[config.mk]
export PLATFORM = asap7
export DESIGN_NAME = core_run_ctrl
export DESIGN_NICKNAME = d
export VERILOG_FILES = /design/src/rtl/core_run_ctrl.sv
export SDC_FILE = /design/constraint.sdc
export NUM_CORES = 1
export LEC_CHECK = 0
export BUFFER_PORTS_ARGS = -buffer_cell BUFx2_ASAP7_75t_R
export CAP_MARGIN = 30
export CORE_UTILIZATION = 36
export CORNER = BC
export DETAILED_ROUTE_END_ITERATION = 8
export PLACE_DENSITY_LB_ADDON = 0.15
export SKIP_LAST_GASP = 1
export SLEW_MARGIN = 5
export SYNTH_ARGS = -nofsm -noshare
export SYNTH_HDL_FRONTEND = slang
export SYNTH_SLANG_ARGS = --single-unit
[constraint.sdc]
# times in ps, capacitances in fF
create_clock -name clk -period 318 [get_ports clk]
set_input_delay 63.6 -clock clk [delete_from_list [all_inputs] [get_ports clk]]
set_output_delay 63.6 -clock clk [all_outputs]
set_load 5 [all_outputs]
[src/rtl/core_run_ctrl.sv]
`default_nettype none
// ============================================================================
//  Module      : core_run_ctrl
//  Description : Run controller for a RISC-V core. It releases the core
//                reset, loads the start PC, and runs the core freely or one
//                instruction per step. It counts RUN cycles and retired
//                instructions, halts on trap, halt request or cycle limit,
//                and emits a one-cycle trace strobe for each retired PC.
//  Revision    : 1.0 - initial release
// ============================================================================
module core_run_ctrl #(
   parameter int ADDR_WIDTH = 32,
   parameter int CNT_WIDTH  = 32,
   parameter int RST_CYCLES = 2,
   parameter bit TRACE_EN   = 1'b1
) (
   input  logic                  clk,
   input  logic                  reset,
   input  logic                  start,
   input  logic [ADDR_WIDTH-1:0] initial_address,
   input  logic                  step_mode,
   input  logic                  step,
   input  logic                  halt_req,
   input  logic [CNT_WIDTH-1:0]  cycle_limit,
   input  logic                  retire,
   input  logic [ADDR_WIDTH-1:0] retire_pc,
   input  logic                  trap,
   output logic                  core_rst,
   output logic                  core_en,
   output logic [ADDR_WIDTH-1:0] core_pc_init,
   output logic                  running,
   output logic                  halted,
   output logic [1:0]            halt_cause,
   output logic [CNT_WIDTH-1:0]  cycle_count,
   output logic [CNT_WIDTH-1:0]  instr_count,
   output logic                  tr,
   output logic [ADDR_WIDTH-1:0] trace_pc
);

   localparam logic [2:0] c_IDLE  = 3'd0;
   localparam logic [2:0] c_HOLD  = 3'd1;
   localparam logic [2:0] c_RUN   = 3'd2;
   localparam logic [2:0] c_PAUSE = 3'd3;
   localparam logic [2:0] c_HALT  = 3'd4;

   localparam logic [1:0] c_CAUSE_NONE  = 2'd0;
   localparam logic [1:0] c_CAUSE_TRAP  = 2'd1;
   localparam logic [1:0] c_CAUSE_REQ   = 2'd2;
   localparam logic [1:0] c_CAUSE_LIMIT = 2'd3;

   // Hold counter runs 0 .. RST_CYCLES-1 while the core is kept in reset.
   localparam int c_HOLD_W = (RST_CYCLES > 1) ? $clog2(RST_CYCLES) : 1;
   localparam logic [c_HOLD_W-1:0] c_HOLD_LAST = c_HOLD_W'(RST_CYCLES - 1);

   logic [2:0]            r_state;
   logic [c_HOLD_W-1:0]   r_hold_cnt;
   logic [ADDR_WIDTH-1:0] r_pc_init;
   logic [1:0]            r_cause;
   logic [CNT_WIDTH-1:0]  r_cycle;
   logic [CNT_WIDTH-1:0]  r_instr;

   logic [CNT_WIDTH:0]    w_cyc_p1;
   logic                  w_limit_hit;
   logic                  w_run_halt;
   logic [1:0]            w_run_cause;
   logic                  w_start_ok;

   // One extra bit so the limit compare cannot wrap at the saturated count.
   assign w_cyc_p1    = {1'b0, r_cycle} + {{CNT_WIDTH{1'b0}}, 1'b1};
   assign w_limit_hit = (cycle_limit != '0) && (w_cyc_p1 >= {1'b0, cycle_limit});
   assign w_start_ok  = start && ((r_state == c_IDLE) || (r_state == c_HALT));

   // Halt decision for a RUN cycle, priority trap > halt_req > cycle limit.
   always_comb begin
      w_run_halt  = 1'b1;
      w_run_cause = c_CAUSE_NONE;
      if (trap) begin
         w_run_cause = c_CAUSE_TRAP;
      end else if (halt_req) begin
         w_run_cause = c_CAUSE_REQ;
      end else if (w_limit_hit) begin
         w_run_cause = c_CAUSE_LIMIT;
      end else begin
         w_run_halt = 1'b0;
      end
   end

   // Run state machine, start-PC latch, halt cause and counters.
   always_ff @(posedge clk) begin
      if (reset) begin
         r_state    <= c_IDLE;
         r_hold_cnt <= '0;
         r_pc_init  <= '0;
         r_cause    <= c_CAUSE_NONE;
         r_cycle    <= '0;
         r_instr    <= '0;
      end else if (w_start_ok) begin
         // Fresh run from IDLE or HALT: everything restarts from zero.
         r_state    <= c_HOLD;
         r_hold_cnt <= '0;
         r_pc_init  <= initial_address;
         r_cause    <= c_CAUSE_NONE;
         r_cycle    <= '0;
         r_instr    <= '0;
      end else begin
         case (r_state)
            c_HOLD: begin
               if (r_hold_cnt == c_HOLD_LAST) begin
                  r_state <= c_RUN;
               end else begin
                  r_hold_cnt <= r_hold_cnt + 1'b1;
               end
            end
            c_RUN: begin
               if (r_cycle != '1) begin
                  r_cycle <= r_cycle + 1'b1;
               end
               // A retire in the halting cycle is still counted.
               if (retire && (r_instr != '1)) begin
                  r_instr <= r_instr + 1'b1;
               end
               if (w_run_halt) begin
                  r_state <= c_HALT;
                  r_cause <= w_run_cause;
               end else if (step_mode && retire) begin
                  r_state <= c_PAUSE;
               end
            end
            c_PAUSE: begin
               if (halt_req) begin
                  r_state <= c_HALT;
                  r_cause <= c_CAUSE_REQ;
               end else if (step || !step_mode) begin
                  r_state <= c_RUN;
               end
            end
            default: begin
               // IDLE and HALT wait for start; nothing changes here.
               r_state <= r_state;
            end
         endcase
      end
   end

   generate
      if (TRACE_EN) begin : g_trace
         logic                  r_tr;
         logic [ADDR_WIDTH-1:0] r_trace_pc;

         // Trace strobe one cycle after each retire seen in RUN.
         always_ff @(posedge clk) begin
            if (reset) begin
               r_tr       <= 1'b0;
               r_trace_pc <= '0;
            end else begin
               r_tr <= retire && (r_state == c_RUN);
               if (retire && (r_state == c_RUN)) begin
                  r_trace_pc <= retire_pc;
               end
            end
         end

         assign tr       = r_tr;
         assign trace_pc = r_trace_pc;
      end else begin : g_no_trace
         assign tr       = 1'b0;
         assign trace_pc = '0;
      end
   endgenerate

   assign core_rst     = (r_state == c_IDLE) || (r_state == c_HOLD);
   assign core_en      = (r_state == c_RUN);
   assign running      = (r_state == c_RUN);
   assign halted       = (r_state == c_HALT);
   assign core_pc_init = r_pc_init;
   assign halt_cause   = r_cause;
   assign cycle_count  = r_cycle;
   assign instr_count  = r_instr;

endmodule
`default_nettype wire

==> results of run 1 <==
[stage by stage]
step	instance area (sq um)	TNS, ps
2_1_floorplan	116	-179
3_3_place_gp	142	-141
3_5_place_dp	142	-160
4_1_cts	148	-122
5_1_grt	149	-161
6_report	149	-117
[routing by layer]
metal | vias up | GRT usage | wire length [microns]
M7 | - | 0 | 0
M6 | 0 | 0 | 0
M5 | 0 | 0.0295 | 137
M4 | 129 | 0.0325 | 290
M3 | 505 | 0.170 | 1310
M2 | 4930 | 0.211 | 1230
M1 | 3891 | - | -
[placed cells by master, fill, tap and decap left out, types with 10 or more instances in the layout]
cell type | Yosys | routed
XNOR2x2 | 27 | 27
BUFx2 | 52 | 239
OA211x2 | 89 | 89
AO21x1 | 33 | 33
AND2x2 | 28 | 28
INVx1 | 163 | 163
DFFHQNx1 | 135 | 134
OR5x1 | 10 | 10
OR3x1 | 52 | 52
NAND2x1 | 82 | 81
BUFx10 | 0 | 16
OA21x2 | 19 | 19
BUFx3 | 3 | 100
OR4x1 | 35 | 34
NOR2x1 | 19 | 19
OR2x2 | 69 | 68
AND4x1 | 12 | 12
AND3x1 | 45 | 45
OAI21x1 | 27 | 27
[registers in the layout, summed over array words and instances (netlist names)]
register and count:
r_hold_cnt 1, instr_count 32, tr 1, halt_cause 2, r_state 3, trace_pc 32
core_pc_init 32, cycle_count 32
[area by class of cell]
cell class	instances	share of cell area
clock buffers	23	0.0329
multi-input cells	612	0.437
clock inverters	9	0.00871
inverters	163	0.0479
repair buffers	347	0.184
flip-flops and latches	135	0.264
well taps	132	0.0258
[how the worst max path moves through the flow]
stage	cells past startpoint	slack [ps]	to	startpoint
detailed placement	13	-39	halt_cause[1]	cycle_count[3]
CTS	13	-33	halt_cause[1]	cycle_count[4]
global route	13	-39	halt_cause[1]	cycle_count[0]
finish	13	-31	halt_cause[1]	cycle_count[4]
global placement	13	-34	r_state[2]	cycle_count[3]
floorplan	13	-44	halt_cause[1]	cycle_count[3]
[worst reg2reg max path, delay by kind of cell, from the launching register on]
| kind | cells | stage delay, ps |
|---|---|---|
| and+or+nand+nor | 6 | 168 |
| AOI/OAI and AO/OA | 5 | 97 |
| DFF | 1 | 38 |
| buffers and inverters | 2 | 36 |
[what timing repair did]
action,CTS,global route
setup buffers,2,6
hold buffers,0,0
gates resized for setup,2,4
pin swaps,10,4
endpoints found under the setup margin,5,5
[power breakdown]
part | total, uW | switching [uW] | internal [uW]
combinational | 297 | 165 | 132
sequential | 705 | 17.9 | 687
clock | 750 | 296 | 454
[cell families (layout without fill, tap and decap cells)]
| logic type | after synthesis | after routing | share of synthesized area |
|---|---|---|---|
| AOI/OAI and AO/OA | 205 | 205 | 0.211 |
| and+or+nand+nor | 369 | 369 | 0.297 |
| xor gates and xnor gates | 32 | 32 | 0.0444 |
| adders and majority gates | 6 | 6 | 0.00681 |
| buffers and inverters | 221 | 542 | 0.100 |
| DFF | 135 | 135 | 0.341 |
==> impl_results.md, run 1 <==
- Pin count of the biggest net entering global routing: 67
- Fmax: between 2 and 3 GHz
- Global-route wire length before repair: roughly 4.5 mm
- Reg-to-Reg Start: cycle_count[4]
- Status: finished with violations
- Post-route ant nets: 0
- Max-slew violation count: 0
- Slowest-stage cell, CP: DFFHQNx1
- Area occupied by multi-input gates: 65.1 sq um
- Final non-filler cell total: 1421
- Reg2Reg Depth: 13
- DR iter-0 viols: between 150 and 200
- Final Core Density: 0.468
- Synth warnings: 1
- # clock sinks: between 100 and 150
- Seq/Total Area, Yosys: 0.341
- Setup slack, reg-to-reg: -31 ps
- H-Tree Level Count: 4
- Final HPWL DP: 2.32 mm
- Final Power: 1750 uW
- PwrDens: 11800 mW/mm^2
- Final period utilization: 1.10
- Routed wire length: 2.97 mm
- R2R Path End: halt_cause[1]
- Top-count cell post-synth: INVx1
- Sequential cell area: 39.4 sq um
- Worst Hold Class: in2reg
- Hold Path Cell Cnt: 2
- RSZ-0062 raised after global routing: true
- Core ar.: 319 sq um
- WL/cell: 2.09 microns
- Final setup margin: -30.6 ps
- Hold Vio Cnt, Final: 0
- Crit Path Category: reg2reg
- DP Worst Slack: -39.2 ps
- CP startpoint kind: register
- Top_reg_cell synth: DFFHQNx1
- Distinct cells, synth: 39
- Data arrival time of the worst path: 402 ps
- CTS tree: done
- Post-synth ARST share: 0
- Vias: 9455
- Failing checks: setup timing
- Most common cell on crit path: AND4x1
- Worst slew margin: 0.628
- Layout Nets: 1380
- CP cell instances: OR5x1 > BUFx3 > OR3x1 > BUFx6f > OAI21x1 > AND4x1 > AND4x1 > AND4x1 > AND4x1 > OA31x2 > OA31x2 > OA21x2 > OA31x2
- Worst-path clk slew: 13 ps
- GPL Wtd Cong: roughly 0.57
- Avg Synthesized Cell Area: roughly 0.12 sq um
- Layout cell share with drive strength beyond 1: 0.499
- Syn_nets: 1072
- Largest area contributor in the netlist: DFFHQNx1
- Clock Latency Late Sink: 63 ps
- # setup viols final: 5
- Worst-path fanout max: 6
- Mapped cell area: roughly 120 sq um
- CP endpoint kind: register
- Initial Util: 0.363
- Clock Root Buffer: BUFx4
- Number of diodes: 0
- Worst Hold End: r_state[0]
- Die ar.: 397 sq um
- Final min period: 349 ps
- PortBufs: 238
- Critical path buffers and inverters: 2
- Crit-path leading delay family: simple AND/OR/NAND/NOR gates
- Clock tree buffer depth: 2
- Max Clock Skew: 4.32 ps
- Synth top area share: 0.341
- Cells after Synth: between 900 and 1000
- Commonest cells post-synth: 163 x INVx1, 135 x DFFHQNx1, 89 x OA211x2
- Vias in the first global route: about 9000
- Number of fill cells: 1688
- Max stage delay on crit path: 38 ps
- Placed cells: 1381
- WHS: 10.4 ps
- Io pins: 239
- Die Ht: 19.9 microns
- GRT Total Usage: 0.0905
- Worst Tran Pin Value: 119 ps
- Area growth syn-to-layout: 28.9%
- # DRC: 0
- Min-delay src: reset
- Worst EP required: about 370 ps
- Drt first pass iters: 4
- Synth top area cells: DFFHQNx1 34%, OA211x2 9.0%, NAND2x1 6.2%
- GRT overflow: 0
- VDD IR-drop max: around 0.004 V
- Die Width: 19.9 microns
- Pleak: 0.108 uW
- Seq cells post-synth: 135
- Maximum capacitance violations: 0
- Routed vias/inst: 6.65
- Num rows: between 60 and 70
- Inserted Clock Buffers: 17
(Power assumes the default switching activity.)
==> inputs of run 2 (changes only) <==
Settings changed: ABC_AREA set to 1.
==> impl_results.md, run 2 <==
- Pin count of the biggest net entering global routing: 46 (was 67)
- Post-synth ARST share: 0 (unchanged)
- GRT overflow: 0 (unchanged)
- # DRC: 0 (unchanged)
- # clock sinks: 135 (unchanged)
- Crit-path leading delay family: simple AND/OR/NAND/NOR gates (unchanged)
- Worst Tran Pin Value: 118 ps (was 119 ps)
- Final period utilization: 1.02 (was 1.10)
- Setup slack, reg-to-reg: -7 ps (was -31 ps)
- CP startpoint kind: register (unchanged)
- Number of fill cells: 2078 (was 1688)
- Routed wire length: 3.64 mm (was 2.97 mm)
- Top-count cell post-synth: INVx1 (unchanged)
- CP endpoint kind: register (unchanged)
- GPL Wtd Cong: 0.595 (was 0.574)
- Min-delay src: reset (unchanged)
- Area growth syn-to-layout: 31.4% (was 28.9%)
- Critical path buffers and inverters: 3 (was 2)
- Data arrival time of the worst path: 376 ps (was 402 ps)
- Vias: 11300 (was 9455)
- Io pins: 239 (unchanged)
- R2R Path End: r_state[2] (was halt_cause[1])
- Seq/Total Area, Yosys: 0.291 (was 0.341)
- Vias in the first global route: 10700 (was 8958)
- Post-route ant nets: 0 (unchanged)
- Clock Latency Late Sink: 64 ps (was 63 ps)
- VDD IR-drop max: 0.00552 V (was 0.00402 V)
- Worst EP required: 370 ps (was 371 ps)
- Largest area contributor in the netlist: DFFHQNx1 (unchanged)
- Commonest non-fill, non-tap cell in the layout: BUFx2 (unchanged)
- Avg Synthesized Cell Area: 0.116 sq um (was 0.119 sq um)
- Die ar.: 458 sq um (was 397 sq um)
- Routed vias/inst: 6.58 (was 6.65)
- Final min period: 325 ps (was 349 ps)
- RSZ-0062 raised after global routing: true (unchanged)
- Drt first pass iters: 3 (was 4)
- Initial Util: 0.365 (was 0.363)
- Final Power: 1770 uW (was 1750 uW)
- Clock Root Buffer: BUFx4 (unchanged)
- Fin area: 178 sq um (was 149 sq um)
- Synth warnings: 1 (unchanged)
- Most frequent cells in the layout: 240 x BUFx2, 214 x INVx1, 167 x BUFx3, 165 x OA21x2, 124 x DFFHQNx1 (was 239 x BUFx2, 163 x INVx1, 134 x DFFHQNx1, 100 x BUFx3, 89 x OA211x2)
- Reg-to-Reg Start: cycle_count[1] (was cycle_count[4])
- Final HPWL DP: 2.94 mm (was 2.32 mm)
- Die Width: 21.4 microns (was 19.9 microns)
- Top_reg_cell synth: DFFHQNx1 (unchanged)
- Max Clock Skew: 4.18 ps (was 4.32 ps)
- Worst-path clk slew: 13 ps (about the same)
- Die Ht: 21.4 microns (was 19.9 microns)
- Max stage delay on crit path: 46 ps (was 38 ps)
- Final setup margin: -6.67 ps (was -30.6 ps)
- Area after DPL: 170 sq um (was 142 sq um)
- WL/cell: 2.12 microns (was 2.09 microns)
- Hold Vio Cnt, Final: 0 (unchanged)
- Distinct cells, synth: 32 (was 39)
- Status: finished with violations (unchanged)
- Global-route wire length before repair: 5.59 mm (was 4.54 mm)
- Worst Hold Class: in2reg (unchanged)
- Number of diodes: 0 (unchanged)
- Failing checks: setup timing (unchanged)
- # setup viols final: 5 (unchanged)
- Worst-path fanout max: 7 (was 6)
- WL M2: 1.58 mm (was 1.23 mm)
- H-Tree Level Count: 4 (unchanged)
- Max-slew violation count: 0 (unchanged)
- Synth top area cells: DFFHQNx1 29%, OA21x2 12%, NAND2x1 7.4% (was DFFHQNx1 34%, OA211x2 9.0%, NAND2x1 6.2%)
- Layout Nets: 1671 (was 1380)
- Fmax: 3.08 GHz (was 2.87 GHz)
- Syn_nets: 1272 (was 1072)
- Reg2Reg Depth: 19 (was 13)
- Clock tree buffer depth: 2 (unchanged)
- Cells after Synth: 1168 (was 968)
- Num rows: 71 (was 66)
- Synth top area share: 0.291 (was 0.341)
- Pleak: 0.129 uW (was 0.108 uW)
- DR WL M3: 1.60 mm (was 1.31 mm)
- DR iter-0 viols: 142 (was 190)
- Crit Path Category: reg2reg (unchanged)
- Layout cell share with drive strength beyond 1: 0.466 (was 0.499)
- Hold Path Cell Cnt: 2 (unchanged)
- WHS: 7.90 ps (was 10.4 ps)
- CTS tree: done (unchanged)
- Worst Hold End: r_state[0] (unchanged)
- Commonest cells post-synth: 217 x INVx1, 165 x OA21x2, 135 x DFFHQNx1 (was 163 x INVx1, 135 x DFFHQNx1, 89 x OA211x2)
- CP cell instances: NOR2x2 > BUFx6f > NAND3x2 > NOR2x1 > NAND3x1 > BUFx6f > NOR2x1 > OAI21x1 > NAND2x1 > NOR2x1 > NAND2x1 > NOR2x2 > NAND2x2 > INVx2 > NAND2x1 > AOI21x1 > OAI21x1 > AND2x4 > AOI21x1 (was OR5x1 > BUFx3 > OR3x1 > BUFx6f > OAI21x1 > AND4x1 > AND4x1 > AND4x1 > AND4x1 > OA31x2 > OA31x2 > OA21x2 > OA31x2)
- PortBufs: 238 (unchanged)
- Mapped cell area: 135 sq um (was 116 sq um)
- Inserted Clock Buffers: 17 (unchanged)
- Maximum capacitance violations: 0 (unchanged)
- Core ar.: 371 sq um (was 319 sq um)
- Seq cells post-synth: 135 (unchanged)
- Worst slew margin: 0.633 (was 0.628)
- GRT Total Usage: 0.0968 (was 0.0905)
- Slowest-stage cell, CP: DFFHQNx2 (was DFFHQNx1)
- M4 WL post-DR: 312 microns (was 290 microns)
- PwrDens: 9960 mW/mm^2 (was 11800 mW/mm^2)
[run 2: worst register-to-register path, delay by kind of cell, from the launching register on]
family	cells	stage delay, ps
flip-flops	1	46
AND/OR/NAND/NOR	12	171
AO/OA/AOI/OAI	4	54
buffers and inverters	3	43
[run 2: kinds of logic after synthesis]
logic type               Yosys count  share of synthesized area
XOR/XNOR                          29                     0.0344
flip-flops                       135                      0.291
AO/OA/AOI/OAI                    359                      0.287
adder cells (fa/ha/maj)            4                    0.00388
AND/OR/NAND/NOR                  372                      0.285
buffers and inverters            269                     0.0986
[run 2: repair_timing]
item / CTS / global route
pin swaps: 21 / 17
gates cloned: 0 / 0
setup buffers: 7 / 3
hold buffers: 0 / 0
endpoints found under the setup margin: 5 / 5
resized for setup: 6 / 10
[run 2: layout make-up]
class                      count  area [sq um]  share of cell area
multi-input combinational    764          83.5               0.469
clock inverter                 6         0.787             0.00443
tap                          142          4.14              0.0233
sequential                   135          39.5               0.222
timing repair buffer         426          35.0               0.197
inverter                     223          9.89              0.0556
clock buffer                  25          5.09              0.0286
[run 2: worst max path at each step]
stage / start / end / slack (ps) / cells after the start
after floorplan: cycle_count[0] / halt_cause[1] / -36 / 17
after global placement: cycle_count[11] / r_state[0] / -13 / 20
after detailed placement: cycle_count[11] / r_state[0] / -17 / 20
after CTS: cycle_count[4] / r_state[0] / -6 / 20
after global routing: cycle_count[1] / r_state[2] / -19 / 19
final: cycle_count[1] / r_state[2] / -7 / 19
[run 2: where the power goes]
group	switching [uW]	total [uW]	leakage, uW	internal [uW]
Clock	292	751	0.00529	459
Sequential	10.7	688	0.0226	677
Combinational	187	334	0.101	146
Total	490	1770	0.129	1280
[run 2: layer usage]
metal / vias to the layer above / part of all wire / track usage
M7: - / 0 / 0
M6: 0 / 0 / 0
M5: 0 / 0.042 / 0.0329
M4: 140 / 0.086 / 0.0282
M3: 538 / 0.44 / 0.178
M2: 6079 / 0.43 / 0.236
M1: 4570 / - / -
[run 2: metrics by stage]
stage / utilization / TNS [ps] / setup slack, ps / std cells
after floorplan: - / -161 / -35.8 / 1168
after global placement: 0.460 / -58.2 / -13.1 / 1680
after detailed placement: 0.460 / -76.1 / -16.6 / 1680
after CTS: 0.478 / -25.0 / -6.28 / 1718
after global routing: 0.480 / -91.8 / -19.3 / 1721
final: 0.480 / -29.0 / -6.67 / 1721
==> inputs of run 3 (changes only) <==
Settings changed: CORE_ASPECT_RATIO set to 2, HOLD_SLACK_MARGIN set to 10.0.
==> impl_results.md, run 3 (synthesis gave the netlist of run 2 again) <==
- Status: finished with violations (unchanged)
- Failing checks: setup timing (unchanged)
- Most common cell on crit path: NOR2x1
- Fin area: 183 sq um (was 178 sq um)
- Combinational share of power: 0.176 (was 0.188)
- Initial Util: 0.363 (was 0.365)
- Final HPWL DP: 3.23 mm (was 2.94 mm)
- Inserted Clock Buffers: 17 (unchanged)
- Data arrival time of the worst path: 383 ps (was 376 ps)
- # clock sinks: 135 (unchanged)
- Clock Root Buffer: BUFx8 (was BUFx4)
- GRT Total Usage: 0.103 (was 0.0968)
- Routed wire length: 3.92 mm (was 3.64 mm)
- WL/cell: 2.17 microns (was 2.12 microns)
- CP cell instances: NOR2x1 > NAND2x1 > NOR2x2 > BUFx6f > XOR2x2 > XOR2x2 > NOR2x1 > NAND2x1 > NOR2x1 > NAND2x1 > NOR2x1 > NAND2x1 > OAI21x1 > NOR2x1 > AOI21x1 > BUFx3 > NOR3x1 > OAI21x1 > AOI21x1 (was NOR2x2 > BUFx6f > NAND3x2 > NOR2x1 > NAND3x1 > BUFx6f > NOR2x1 > OAI21x1 > NAND2x1 > NOR2x1 > NAND2x1 > NOR2x2 > NAND2x2 > INVx2 > NAND2x1 > AOI21x1 > OAI21x1 > AND2x4 > AOI21x1)
- Worst EP required: 367 ps (was 370 ps)
- Placed cells: 1759 (was 1680)
- Worst Hold Class: in2reg (unchanged)
- Layout Nets: 1693 (was 1671)
- CP endpoint kind: register (unchanged)
- Final setup margin: -16.5 ps (was -6.67 ps)
- Clock Power Share: 0.467 (was 0.424)
- GRT overflow: 0 (unchanged)
- PwrDens: 10500 mW/mm^2 (was 9960 mW/mm^2)
- Drt first pass iters: 3 (unchanged)
- Maximum capacitance violations: 0 (unchanged)
- Vias in the first global route: 11000 (was 10700)
- Global-route wire length before repair: 5.90 mm (was 5.59 mm)
- Vias: 11300 (about the same)
- Clock tree buffer depth: 2 (unchanged)
- Final Power: 1930 uW (was 1770 uW)
- Die ar.: 462 sq um (was 458 sq um)
- Hold Vio Cnt, Final: 0 (unchanged)
- Core ar.: 373 sq um (was 371 sq um)
- Worst-path fanout max: 6 (was 7)
- Final non-filler cell total: 1804 (was 1721)
- Die Ht: 29.4 microns (was 21.4 microns)
- Number of diodes: 0 (unchanged)
- Worst Tran Pin Value: 77.8 ps (was 118 ps)
- Layout cell share with drive strength beyond 1: 0.470 (was 0.466)
- Max stage delay on crit path: 45 ps (was 46 ps)
- Area after DPL: 173 sq um (was 170 sq um)
- Fmax: 2.99 GHz (was 3.08 GHz)
- Io pins: 239 (unchanged)
- Max-slew violation count: 0 (unchanged)
- Clock Latency Late Sink: 62 ps (was 64 ps)
- Num rows: 101 (was 71)
- Post-route ant nets: 0 (unchanged)
- Sequential cell area: 39.5 sq um (about the same)
- Pleak: 0.133 uW (was 0.129 uW)
- Final period utilization: 1.05 (was 1.02)
- Flop pwr share: 0.357 (was 0.388)
- Net Sw Power: 560 uW (was 490 uW)
- Final min period: 334 ps (was 325 ps)
- Setup_tns: -71.0 ps (was -29.0 ps)
- Commonest non-fill, non-tap cell in the layout: BUFx2 (unchanged)
- DR iter-0 viols: 114 (was 142)
- Crit Path Category: reg2reg (unchanged)
- Max Clock Skew: 6.28 ps (was 4.18 ps)
- Slowest-stage cell, CP: DFFHQNx1 (was DFFHQNx2)
- Area growth syn-to-layout: 35.4% (was 31.4%)
- # setup viols final: 5 (unchanged)
- Die Width: 15.7 microns (was 21.4 microns)
- CTS tree: done (unchanged)
- Net Sw Frac: 0.291 (was 0.276)
- Area occupied by multi-input gates: 83.6 sq um (was 83.5 sq um)
- Crit-path leading delay family: simple AND/OR/NAND/NOR gates (unchanged)
- Worst-path clk slew: 12 ps (was 13 ps)
- CP startpoint kind: register (unchanged)
- DP Worst Slack: -16.5 ps (was -16.6 ps)
- VDD IR-drop max: 0.00426 V (was 0.00552 V)
- # DRC: 0 (unchanged)
- Worst slew margin: 0.757 (was 0.633)
- PortBufs: 238 (unchanged)
- Number of fill cells: 2081 (was 2078)
- H-Tree Level Count: 4 (unchanged)
- Routed vias/inst: 6.25 (was 6.58)
- Most frequent cells in the layout: 239 x BUFx2, 215 x INVx1, 194 x BUFx3, 165 x OA21x2, 129 x DFFHQNx1 (was 240 x BUFx2, 214 x INVx1, 167 x BUFx3, 165 x OA21x2, 124 x DFFHQNx1)
- RSZ-0062 raised after global routing: true (unchanged)
- GPL Wtd Cong: 0.597 (was 0.595)
- Critical path buffers and inverters: 2 (was 3)
- Pin count of the biggest net entering global routing: 43 (was 46)
- Internal: 1370 uW (was 1280 uW)
==> run 3: cell types whose count changed in the layout (fill, tap and decap cells not counted), sizes merged <==
cell     previous run  this run
CKINVDC             1         4
INV               228       232
BUF               451       467
==> run 3: final timing paths <==
| check | cells after the start | start | endpoint | slack [ps] |
|---|---|---|---|---|
| min | 2 | retire | tr | 16 |
| min reg2reg | 1 | instr_count[19] | instr_count[19] | 36 |
| max reg2reg | 19 | cycle_count[3] | r_state[0] | -16 |
| max | 19 | cycle_count[3] | r_state[0] | -16 |
==> run 3: final cells by class <==
cell class / instances / share of cell area
multi-input cells: 764 / 0.456
clock buffers: 19 / 0.0309
flip-flops and latches: 135 / 0.215
repair buffers: 448 / 0.200
well taps: 202 / 0.0322
clock inverters: 13 / 0.0118
inverters: 223 / 0.0539
==> run 3: per-stage QoR <==
| step | util | hold slack (ps) |
|---|---|---|
| floorplan | - | 35.1 |
| CTS | 0.491 | 11.5 |
| detailed placement | 0.465 | 36.2 |
| global placement | 0.465 | 36.3 |
| global route | 0.492 | 13.0 |
| finish | 0.492 | 15.8 |
==> run 3: what timing repair did <==
item	in CTS	in global routing
endpoints found under the setup margin	5	5
hold buffers	1	0
pin swaps	35	18
setup buffers	10	2
cloned	0	0
gates resized for setup	14	1
hold endpoints to repair	1	0
==> run 3: worst register-to-register path, stage delays in order, from the launching register on <==
cell and delay, ps:
DFFHQNx1 45, NOR2x1 14, NAND2x1 18, NOR2x2 24
BUFx6f 25, XOR2x2 28, XOR2x2 26, NOR2x1 10
NAND2x1 14, NOR2x1 10, NAND2x1 10, NOR2x1 10
NAND2x1 12, OAI21x1 9, NOR2x1 10, AOI21x1 13
BUFx3 18, NOR3x1 9, OAI21x1 9, AOI21x1 9
==> run 3: routing by layer <==
layer / vias to the layer above / GRT usage / wire length [microns]
M4: 94 / 0.0331 / 312
M5: 0 / 0.0313 / 127
M2: 6098 / 0.189 / 1300
M6: 0 / 0 / 0
M3: 464 / 0.242 / 2170
M1: 4615 / - / -
M7: - / 0 / 0
==> run 3: power groups by stage <==
stage | logic (uW) | registers (uW) | clock network (uW)
3_5_place_dp | 338 | 708 | 0
6_report | 339 | 689 | 899
4_1_cts | 341 | 689 | 913
3_3_place_gp | 338 | 707 | 0
2_1_floorplan | 232 | 706 | 0
5_1_grt | 353 | 689 | 932
